$ cat src/rtl/hcode_pack_32to128.sv
// Packs RATIO upstream ap_fifo words (little-endian lanes) into one wide word
// and presents it through a 2-entry ap_fifo-compatible output buffer.
// A flush pushes the pending partial word with its unfilled lanes zeroed.
module hcode_pack_32to128 #(
  parameter int IN_W  = 32,
  parameter int RATIO = 4
) (
  input  logic                    ap_clk,
  input  logic                    ap_rst,
  input  logic [IN_W-1:0]         in_dout,
  input  logic                    in_empty_n,
  output logic                    in_read,
  output logic [IN_W*RATIO-1:0]   out_dout,
  output logic                    out_empty_n,
  input  logic                    out_read,
  input  logic                    flush
);

  localparam int          OUT_W = IN_W * RATIO;
  localparam int          ACC_W = (RATIO - 1) * IN_W;
  localparam int          CW    = $clog2(RATIO);
  localparam int unsigned LANES = RATIO - 1;
  localparam logic [CW-1:0] LAST = CW'(RATIO - 1);

  logic [CW-1:0]    cnt_q, cnt_d;
  logic [ACC_W-1:0] acc_q, acc_d;
  logic             flush_pend_q, flush_pend_d;
  logic [1:0]       occ_q, occ_d;
  logic [OUT_W-1:0] buf0_q, buf0_d;
  logic [OUT_W-1:0] buf1_q, buf1_d;
  logic             out_empty_n_q, out_empty_n_d;

  logic             pop, push, flush_req, space, do_flush;
  logic [OUT_W-1:0] word;

  // Upstream pop: only from inputs and registers, never from out_read.
  always_comb begin
    in_read = in_empty_n & ~ap_rst & ~flush & ~flush_pend_q &
              ((cnt_q != LAST) | (occ_q != 2'd2));
  end

  // Lane accumulation, flush handling and output buffer next state.
  always_comb begin
    cnt_d         = cnt_q;
    acc_d         = acc_q;
    word          = '0;
    push          = 1'b0;
    buf0_d        = buf0_q;
    buf1_d        = buf1_q;
    occ_d         = occ_q;

    pop       = out_read & (occ_q != 2'd0);
    flush_req = (flush | flush_pend_q) & (cnt_q != '0);
    space     = (occ_q != 2'd2) | pop;
    do_flush  = flush_req & space;
    // A pending flush only ever exists with cnt>0, so it clears exactly
    // when the flush is performed.
    flush_pend_d = flush_req & ~space;

    if (do_flush) begin
      for (int unsigned i = 0; i < LANES; i++) begin
        if (CW'(i) < cnt_q) word[i*IN_W +: IN_W] = acc_q[i*IN_W +: IN_W];
      end
      push  = 1'b1;
      cnt_d = '0;
      acc_d = '0;
    end else if (in_read) begin
      if (cnt_q == LAST) begin
        word  = {in_dout, acc_q};
        push  = 1'b1;
        cnt_d = '0;
      end else begin
        for (int unsigned i = 0; i < LANES; i++) begin
          if (CW'(i) == cnt_q) acc_d[i*IN_W +: IN_W] = in_dout;
        end
        cnt_d = cnt_q + 1'b1;
      end
    end

    case ({push, pop})
      2'b10: begin
        if (occ_q == 2'd0) buf0_d = word;
        else               buf1_d = word;
        occ_d = occ_q + 2'd1;
      end
      2'b01: begin
        buf0_d = buf1_q;
        occ_d  = occ_q - 2'd1;
      end
      2'b11: begin
        // Only a flush can push at occ=2; the tail then moves up to head.
        if (occ_q == 2'd1) begin
          buf0_d = word;
        end else begin
          buf0_d = buf1_q;
          buf1_d = word;
        end
      end
      default: ;
    endcase

    out_empty_n_d = (occ_d != 2'd0);
  end

  // State registers with synchronous reset discarding all pending data.
  always_ff @(posedge ap_clk) begin
    if (ap_rst) begin
      cnt_q         <= '0;
      acc_q         <= '0;
      flush_pend_q  <= 1'b0;
      occ_q         <= 2'd0;
      buf0_q        <= '0;
      buf1_q        <= '0;
      out_empty_n_q <= 1'b0;
    end else begin
      cnt_q         <= cnt_d;
      acc_q         <= acc_d;
      flush_pend_q  <= flush_pend_d;
      occ_q         <= occ_d;
      buf0_q        <= buf0_d;
      buf1_q        <= buf1_d;
      out_empty_n_q <= out_empty_n_d;
    end
  end

  assign out_dout    = buf0_q;
  assign out_empty_n = out_empty_n_q;

endmodule

$ cat config.mk
export PLATFORM = asap7
export DESIGN_NAME = hcode_pack_32to128
export DESIGN_NICKNAME = d
export VERILOG_FILES = /design/src/rtl/hcode_pack_32to128.sv
export SDC_FILE = /design/constraint.sdc
export NUM_CORES = 1
export LEC_CHECK = 0
export ABC_AREA = 1
export BUFFER_PORTS_ARGS = -buffer_cell BUFx2_ASAP7_75t_R
export CELL_PAD_IN_SITES_DETAIL_PLACEMENT = 0
export CELL_PAD_IN_SITES_GLOBAL_PLACEMENT = 1
export CORE_MARGIN = 1
export CORE_UTILIZATION = 51
export CORNER = TC
export CTS_CLUSTER_SIZE = 20
export DETAILED_ROUTE_END_ITERATION = 12
export GPL_ROUTABILITY_DRIVEN = 0
export HOLD_SLACK_MARGIN = 12.0
export PLACE_DENSITY = 0.9
export SYNTH_ARGS = -nofsm -noshare
export SYNTH_HDL_FRONTEND = slang
export SYNTH_SLANG_ARGS = --single-unit
$ cat constraint.sdc
# times in ps, capacitances in fF
create_clock -name ap_clk -period 840 [get_ports ap_clk]
set_clock_uncertainty 10 [all_clocks]
set_input_delay 168 -clock ap_clk [delete_from_list [all_inputs] [get_ports ap_clk]]
set_output_delay 168 -clock ap_clk [all_outputs]
set_load 5 [all_outputs]
==> results of run 1 <==
[how the worst min path moves through the flow]
| stage | slack, ps | to | cells after the start | start |
|---|---|---|---|---|
| after floorplan | 41 | buf1_q[64] | 1 | buf1_q[64] |
| after global placement | 42 | buf1_q[29] | 1 | acc_q[29] |
| after detailed placement | 43 | buf1_q[19] | 1 | acc_q[19] |
| after CTS | 37 | buf1_q[28] | 1 | acc_q[28] |
| after global routing | 39 | buf1_q[29] | 1 | acc_q[29] |
| final | 37 | buf1_q[28] | 1 | acc_q[28] |
[sequential cells by signal, summed over array words and instances, names as in the netlist]
signal and flops:
out_dout 128, acc_q 96, flush_pend_q 1, out_empty_n 1, occ_q 2, buf1_q 128, cnt_q 2
[report_power, final]
| part | internal, uW | leakage [uW] | switching, uW |
|---|---|---|---|
| logic | 176 | 0.147 | 364 |
| clock network | 163 | 0.0103 | 170 |
| registers | 614 | 0.0791 | 40.6 |
| total | 953 | 0.237 | 575 |
[cell families (layout without fill, tap and decap cells)]
kind of cell / count (synthesis) / in the layout / share of synthesized area [%]
AO/OA/AOI/OAI: 699 / 699 / 30.7
buffers and inverters: 460 / 512 / 10.4
AND/OR/NAND/NOR: 468 / 468 / 16.8
XOR/XNOR: 1 / 1 / 0.0647
flip-flops: 358 / 358 / 42.1
[synthesized netlist by cell type (all sizes together)]
cell,n,area (sq um)
DFFHQN,358,104
AND3,35,3.06
OR2,97,8.49
AO21,170,14.9
NAND2,187,16.5
OA211,96,11.2
XNOR2,1,0.160
NAND3,3,0.481
AOI21,361,42.1
INV,304,13.4
NOR2,104,9.33
NOR3,1,0.160
OA21,35,3.57
AOI22,1,0.146
BUF,156,12.4
OAI21,36,4.20
AND2,41,3.59
[cell type report]
cell class / count / area share, %
timing repair buffer: 184 / 5.52
sequential: 358 / 39.9
clock buffer: 23 / 2.47
tap: 162 / 1.81
multi-input combinational: 1168 / 45.1
clock inverter: 1 / 0.0558
inverter: 304 / 5.13
[layer usage]
layer | up-vias | GRT usage (%) | share of wire (%)
M7 | - | 0 | 0
M1 | 6434 | - | -
M4 | 128 | 2.01 | 8.0
M3 | 826 | 22.0 | 49
M6 | 0 | 0 | 0
M2 | 9032 | 26.6 | 41
M5 | 0 | 1.66 | 2.3
[critical path: cells and delay by family]
kind / cells / cell delay, ps
AOI/OAI and AO/OA: 4 / 158
buffers and inverters: 3 / 131
and+or+nand+nor: 3 / 62
[through the flow]
| stage | utilization (%) | hold WS [ps] | cell area [sq um] | total power (uW) | instances |
|---|---|---|---|---|---|
| after floorplan | - | 40.8 | 248 | 1110 | 1986 |
| after global placement | 53.0 | 41.8 | 255 | 1190 | 2175 |
| after detailed placement | 53.0 | 42.5 | 255 | 1200 | 2176 |
| after CTS | 54.4 | 37.1 | 261 | 1510 | 2200 |
| after global routing | 54.4 | 39.1 | 261 | 1560 | 2200 |
| final | 54.4 | 36.7 | 261 | 1530 | 2200 |
==> impl_summary.txt, run 1 <==
----------------------------------------------------
[Status]
  Status ... finished with violations
  Violations in the final reports ... slew limit

[Power]
  Leakage power ... 0.237 uW
  Total power density per cell area ... between 5000 and 6000 nW/um^2
  Peak VDD IR ... around 4.7 mV

[Global routing]
  Overflow left after global routing ... 0
  Largest net degree at the start of global routing ... 146
  Global-route wire length before repair ... 8.14 mm
  Via count of the first global-routing pass ... between 15,000 and 20,000
  Global-route total usage across every layer ... 10.7%

[Clock tree]
  Bufs on Longest Clock Path ... 3
  TritonCTS buffer count ... 21
  H-tree levels ... 1
  Total number of clock tree sinks ... 358
  Post-cts sizing count ... 0
  Cts-stage hold buffer count ... 0
  Clock root buffer ... BUFx8_ASAP7_75t_R
  TritonCTS clock tree ... built
  Worst-path clk slew ... 16 ps
  Post-CTS setup buffer count ... 0
  Clock latency on the worst-skew pair ... 92 ps

[Critical path]
  Critical path class ... input port to flip-flop
  Launching element type of the critical path ... input port
  Delay of the slowest cell on the worst path ... between 70 and 80 ps
  Worst reg2reg path depth ... 9
  Slowest CP cell ... AO21x1_ASAP7_75t_R
  Arrival time of the worst setup path ... 683 ps
  Reg-to-Reg Start ... occ_q[0]
  Chain of cells forming the critical path ... BUFx5 -> INVx3 -> NAND2x1 -> NOR2x2 -> NAND2x1 -> OAI21x1 -> AOI21x1 -> BUFx24 -> AO21x1 -> AOI21x1
  R2r setup slk ... 307 ps
  Type of destination of the critical path ... flip-flop
  Critical R2R Capture ... out_dout[37]
  CP Launch Point ... ap_rst
  Worst EP required ... 901 ps
  Largest fanout on the critical path ... about 110
  Endpoint of the worst setup timing path ... out_dout[37]

[Drt]
  Routed wirelength normalized by instance count ... 2.38 microns
  Routed length on M3 ... 2.58 mm
  Total M4 wirelength after detailed routing ... 417 microns
  Residual DRC count ... 0
  Via Count ... 16,400
  Antenna violation net count after detailed routing ... 0
  1st-pass router iterations ... 4
  DRT iter0 DRCs ... 357
  Aggregate routed wire length ... around 5.2 mm
  Per-cell via count in the routed design ... approximately 7.5
  Routed length on M2 ... 2.13 mm

[Cells and area]
  Number of antenna repair diodes ... 0
  Layout net count ... 2,074
  Multi-input gate area ... 118 sq um
  Share of cells above drive strength 1 ... 24.1%
  Filler cell count ... 2,600
  Register cell area after layout ... 104 sq um
  Synth-to-Final Area Change ... 5.40%
  Most used cells in the layout excluding fill and tap cells ... 361 x AOI21x1_ASAP7_75t_R, 358 x DFFHQNx1_ASAP7_75t_R, 298 x INVx1_ASAP7_75t_R
  Most frequent standard cell in the layout excluding fill and tap cells ... AOI21x1_ASAP7_75t_R

[STA]
  Final-report setup violation count ... 0
  Total Negative Setup Slacks ... 0 ps
  Slew of the pin with the lowest slew margin ... 457 ps
  RSZ-0062 raised after global routing ... false
  Worst slew slack as a fraction of its limit ... -42.7%
  Number of max-slew violations in the final report ... approximately 70
  Hold violation count in the final report ... 0
  Final worst-path setup slack ... 218 ps
  Final cycle utilization of the critical path ... between 70% and 80%
  Max frequency ... 1610 MHz
  Minimum clock period after layout ... 622 ps

[Die]
  Die Outline Area ... between 500 and 600 sq um
  Core ar. ... 481 sq um
  Row count ... 81
  Top-level I/O count ... between 150 and 200
  Die boundary height ... 24.1 microns
  Horizontal die dimension ... around 24 microns
  Initial cell density of the core ... 51.6%

[Place]
  DPL Wire Length ... about 3.4 mm
  Pre-CTS setup slack ... 237 ps
  PortBufs ... 166

[Synthesis]
  Mapped Area ... ~250 sq um
  Post-Syn Instances ... 1,986
  Distinct cell type count after synthesis ... 24
  #FFs+latches synth ... 358
  Mean cell area of the mapped netlist ... roughly 0.12 sq um
  Synthesized Nets ... 2,023
  Synth warn ... 1
  Sequential-to-total area share from yosys stat ... 42.1%

[Job]
  Number of violations of the max-capacitance limit ... 0

[Hold path]
  Tightest Hold Check Type ... flip-flop to flip-flop

----------------------------------------------------
Power figures use the tool's default switching activity.
==> inputs of run 2 (changes only) <==
- CORE_UTILIZATION: 51 -> 43
- PLACE_DENSITY: 0.9 -> 0.81
- clock period: 840 -> 556 ps (I/O delays scaled with it)
==> impl_summary.txt, run 2 (synthesis gave the netlist of run 1 again) <==
----------------------------------------------------
[Global routing]
  Largest net degree at the start of global routing ... roughly 130
  Global-route wire length before repair ... 8.30 mm
  Via count of the first global-routing pass ... 15,200
  Global-route total usage across every layer ... about a tenth
  Overflow left after global routing ... 0

[Clock tree]
  TritonCTS clock tree ... built
  Post-CTS setup buffer count ... 0
  Cts-stage hold buffer count ... 0
  H-tree levels ... 1
  Total number of clock tree sinks ... 358
  Post-cts sizing count ... 0
  TritonCTS buffer count ... 22
  Bufs on Longest Clock Path ... 3
  Worst-path clk slew ... 16 ps
  Clock latency on the worst-skew pair ... about 94 ps
  Clock root buffer ... BUFx8_ASAP7_75t_R

[Die]
  Die boundary height ... 26.0 microns
  Horizontal die dimension ... 26.0 microns
  Row count ... 88
  Core ar. ... between 500 and 600 sq um
  Die Outline Area ... 677 sq um
  Initial cell density of the core ... 43.5%
  Top-level I/O count ... 167

[Status]
  Status ... finished, final reports clean

[Drt]
  DRT iter0 DRCs ... 322
  Antenna violation net count after detailed routing ... 0
  Residual DRC count ... 0
  1st-pass router iterations ... 4
  Aggregate routed wire length ... 5.41 mm
  Per-cell via count in the routed design ... 7.34
  Via Count ... about 16,000
  Routed wirelength normalized by instance count ... around 2.4 microns

[STA]
  Slew of the pin with the lowest slew margin ... around 280 ps
  Hold violation count in the final report ... 0
  Max frequency ... between 2000 and 2500 MHz
  Final cycle utilization of the critical path ... 81.2%
  Final-report setup violation count ... 0
  Number of max-slew violations in the final report ... 0
  Worst slew slack as a fraction of its limit ... 12.4%
  Hold slack final ... 37.8 ps
  Total Negative Setup Slacks ... 0 ps
  Minimum clock period after layout ... roughly 450 ps
  RSZ-0062 raised after global routing ... false

[Critical path]
  Critical path class ... flip-flop to flip-flop
  Arrival time of the worst setup path ... a little over 500 ps
  Type of destination of the critical path ... flip-flop
  Worst EP required ... 620 ps
  Launching element type of the critical path ... flip-flop
  Largest fanout on the critical path ... 74

[Hold path]
  Tightest Hold Check Type ... flip-flop to flip-flop

[Cells and area]
  Share of cells above drive strength 1 ... between 20% and 30%
  Most used cells in the layout excluding fill and tap cells ... 361 x AOI21x1_ASAP7_75t_R, 358 x DFFHQNx1_ASAP7_75t_R, 298 x INVx1_ASAP7_75t_R
  Synth-to-Final Area Change ... 6.70%
  Number of antenna repair diodes ... 0
  Post-route insts no fill ... 2,231
  Most frequent standard cell in the layout excluding fill and tap cells ... AOI21x1_ASAP7_75t_R
  Layout net count ... 2,089

[Place]
  PortBufs ... approximately 170
  DPL Wire Length ... 3.63 mm
  Post-Place Cells ... 2,202

[Job]
  Number of violations of the max-capacitance limit ... 0

[Power]
  Leakage power ... 0.241 uW
  Total power density per cell area ... around 9000 nW/um^2
  Peak VDD IR ... 3.76 mV

----------------------------------------------------
run 2: changes by cell type in the layout (fill, tap and decap cells not counted), sizes merged:
cell     delta
CKINVDC     +1
BUF        +16
run 2: per-layer routing:
metal  wire length, microns  global-route usage (%)  share of wire [%]  vias to the layer above
M3                     2680                    19.7                 50                      748
M5                      123                    1.59                2.3                        0
M4                      353                    1.45                6.5                      130
M6                        0                       0                  0                        0
M7                        0                       0                  0                        -
M2                     2250                    23.4                 42                     9027
M1                        -                       -                  -                     6466
run 2: layout make-up:
class	count	area, sq um
clock buffer	25	7.13
clock inverter	2	0.452
fill	2884	305
inverter	304	13.4
multi-input combinational	1168	118
sequential	358	104
tap	176	5.13
timing repair buffer	198	16.2
run 2: final timing paths:
path	slack, ps	from	to	depth (start not counted)
min	38	acc_q[29]	buf1_q[29]	1
min reg2reg	38	acc_q[29]	buf1_q[29]	1
max	105	occ_q[0]	buf1_q[31]	9
max reg2reg	105	occ_q[0]	buf1_q[31]	9
run 2: critical path, cell delays in order (launching register included):
cell                  delay, ps
DFFHQNx1_ASAP7_75t_R         76
INVx2_ASAP7_75t_R            23
NOR2x1_ASAP7_75t_R           25
NAND2x1_ASAP7_75t_R          20
NAND2x1_ASAP7_75t_R          16
OAI21x1_ASAP7_75t_R          33
NAND2x1_ASAP7_75t_R          31
BUFx6f_ASAP7_75t_R           39
AO21x1_ASAP7_75t_R           61
AOI21x1_ASAP7_75t_R          14
run 2: through the flow:
stage	setup slack, ps	area (sq um)	total power [uW]	util, %
after detailed placement	87.0	256	1830	45.0
final	105	265	2340	46.4
after global placement	89.9	256	1820	45.0
after global routing	108	265	2410	46.4
after floorplan	175	248	1680	-
after CTS	128	264	2340	46.3
run 2: power breakdown:
group | leakage (uW) | switching [uW] | internal [uW] | total [uW]
logic | 0.151 | 552 | 263 | 815
registers | 0.0791 | 60.7 | 929 | 990
clock network | 0.0115 | 264 | 273 | 536
total | 0.241 | 876 | 1460 | 2340
==> inputs of run 3 (changes only) <==
- ABC_AREA: 1 -> 0
- CORE_UTILIZATION: 43 -> 49
- PLACE_DENSITY: 0.81 -> 0.85
- clock period: 556 -> 435 ps (I/O delays scaled with it)
==> impl_summary.txt, run 3 <==
----------------------------------------------------
[STA]
  Max frequency ... between 2000 and 2500 MHz
  Final cycle utilization of the critical path ... between 90% and 100%
  Hold violation count in the final report ... 0
  Worst slew slack as a fraction of its limit ... about 3.2%
  Slew of the pin with the lowest slew margin ... 310 ps
  Number of max-slew violations in the final report ... 0
  Total Negative Setup Slacks ... 0 ps
  RSZ-0062 raised after global routing ... false
  Minimum clock period after layout ... 418 ps
  Final-report setup violation count ... 0

[Die]
  Row count ... between 80 and 90
  Top-level I/O count ... ~170
  Die boundary height ... 24.0 microns
  Die Outline Area ... 578 sq um
  Core ar. ... 481 sq um
  Initial cell density of the core ... about 50%
  Horizontal die dimension ... ~24 microns

[Synthesis]
  Yosys top cell area share ... between 40% and 50%
  Synth Flop Type ... DFFHQNx1_ASAP7_75t_R
  Synthesized Nets ... 1,709
  Distinct cell type count after synthesis ... 29
  Share of flip-flops with an asynchronous set or reset after synthesis ... 0%
  Post-Syn Instances ... 1,672
  Mean cell area of the mapped netlist ... 0.142 sq um
  Mapped Area ... 238 sq um
  Most used standard cells in the synthesized netlist ... 358 x DFFHQNx1_ASAP7_75t_R, 196 x AO21x1_ASAP7_75t_R, 170 x BUFx2_ASAP7_75t_R, 166 x NAND2x1_ASAP7_75t_R, 139 x INVx1_ASAP7_75t_R
  Most common cell in the netlist ... DFFHQNx1_ASAP7_75t_R
  Largest area contributor in the synthesized netlist ... DFFHQNx1_ASAP7_75t_R
  #FFs+latches synth ... around 360
  Cell types occupying the most area after synthesis ... DFFHQNx1_ASAP7_75t_R 44%, AOI221x1_ASAP7_75t_R 11%, AO21x1_ASAP7_75t_R 7.2%, NAND2x1_ASAP7_75t_R 6.1%, OR4x1_ASAP7_75t_R 5.5%
  Synth warn ... 1
  Sequential-to-total area share from yosys stat ... 43.8%

[Cells and area]
  Most frequent standard cell in the layout excluding fill and tap cells ... DFFHQNx1_ASAP7_75t_R
  Synth-to-Final Area Change ... 5.98%
  Filler cell count ... 2,370
  Layout net count ... 1,750
  Final core utilization ... 52.5%
  Share of cells above drive strength 1 ... between 20% and 30%
  Register cell area after layout ... 104 sq um
  Most used cells in the layout excluding fill and tap cells ... 357 x DFFHQNx1_ASAP7_75t_R, 196 x AO21x1_ASAP7_75t_R, 168 x BUFx2_ASAP7_75t_R
  Number of antenna repair diodes ... 0
  Multi-input gate area ... 113 sq um

[Drt]
  Per-cell via count in the routed design ... 9.06
  Routed wirelength normalized by instance count ... 3.11 microns
  1st-pass router iterations ... 5
  Residual DRC count ... 0
  Antenna violation net count after detailed routing ... 0
  Via Count ... around 17,000
  Aggregate routed wire length ... slightly below 6 mm
  DRT iter0 DRCs ... 479

[Clock tree]
  Clock root buffer ... BUFx8_ASAP7_75t_R
  Worst-path clk slew ... 17 ps
  Cts-stage hold buffer count ... 1
  TritonCTS buffer count ... 21
  Total number of clock tree sinks ... 358
  Bufs on Longest Clock Path ... 3
  H-tree levels ... 1
  Clock latency on the worst-skew pair ... 93 ps
  Post-cts sizing count ... 0
  Post-CTS setup buffer count ... 0
  TritonCTS clock tree ... built

[Global routing]
  Largest net degree at the start of global routing ... 130
  Global-route total usage across every layer ... a little under an eighth
  Overflow left after global routing ... 0
  Global-route wire length before repair ... 8.67 mm
  Via count of the first global-routing pass ... 14,900

[Critical path]
  Arrival time of the worst setup path ... 321 ps
  Worst reg2reg path depth ... 6
  Largest fanout on the critical path ... 8
  Type of destination of the critical path ... output pin
  Critical path class ... flip-flop to output pin
  R2r setup slk ... 33 ps
  Worst EP required ... 338 ps
  Launching element type of the critical path ... flip-flop

[Hold path]
  Number of instances on the worst hold path ... 3
  Tightest Hold Check Type ... input port to flip-flop

[Place]
  PortBufs ... 166
  DPL Wire Length ... 3.48 mm

[Status]
  Status ... finished, final reports clean

[Power]
  Total power density per cell area ... 7620 nW/um^2
  Peak VDD IR ... 5.42 mV
  Leakage power ... 0.228 uW
  Post-route total power ... 1920 uW

[Job]
  Number of violations of the max-capacitance limit ... 0

----------------------------------------------------
## run 3: cell types whose count changed after synthesis, sizes merged, moves of 34 or more
cell    before  now
INV        304  139
AOI21      361   98
OAI21       36    1
OR4          0  129
AOI221       0  128
AND2        41    7
OR2         97   35
NOR2       104    5
## run 3: logic make-up (layout without fill, tap and decap cells)
group / Yosys count / after routing / share of synthesized area (%)
DFF: 358 / 358 / 43.8
AOI/OAI and AO/OA: 600 / 600 / 32.4
xor gates and xnor gates: 1 / 1 / 0.0674
buffers and inverters: 327 / 369 / 8.66
and+or+nand+nor: 386 / 386 / 15.0
## run 3: worst max-delay path, cell delays in order (launching register included)
cell	delay, ps
DFFHQNx1_ASAP7_75t_R	82
INVx1_ASAP7_75t_R	42
OR3x1_ASAP7_75t_R	44
AND2x2_ASAP7_75t_R	28
BUFx2_ASAP7_75t_R	29
## run 3: routing by layer
metal | global-route usage (%) | routed length, microns | part of all wire [%] | up-vias
M2 | 29.7 | 2270 | 39 | 9547
M7 | 0 | 0 | 0 | -
M4 | 2.41 | 651 | 11 | 157
M3 | 22.5 | 2760 | 47 | 1220
M6 | 0 | 0 | 0 | 0
M5 | 1.93 | 156 | 2.7 | 0
M1 | - | - | - | 6078
## run 3: cell type report
class	count	share of cell area (%)
multi-input cells	987	44.8
inverters	139	2.41
flip-flops and latches	358	41.4
clock buffers	23	2.55
well taps	162	1.87
clock inverters	1	0.0578
repair buffers	206	6.91
## run 3: worst paths after layout
check	start	end
worst max-delay path	occ_q[0]	in_read
worst min-delay path	in_dout[5]	buf1_q[101]
worst max register to register	cnt_q[1]	acc_q[76]
worst min register to register	buf1_q[21]	buf1_q[21]
## run 3: stage by stage
stage,instance area (sq um),worst slack (ps),hold slack (ps),cells
floorplan,238,91.9,45.9,1672
global placement,246,69.4,47.4,1851
detailed placement,246,67.3,47.3,1851
CTS,252,19.0,18.4,1876
global route,252,8.87,19.8,1876
finish,252,16.6,22.2,1876
## run 3: power by group
part | internal (uW) | switching [uW] | total [uW] | leakage [uW]
registers | 1030 | 26.2 | 1050 | 0.0789
clock network | 314 | 328 | 642 | 0.0103
logic | 74.7 | 155 | 229 | 0.139
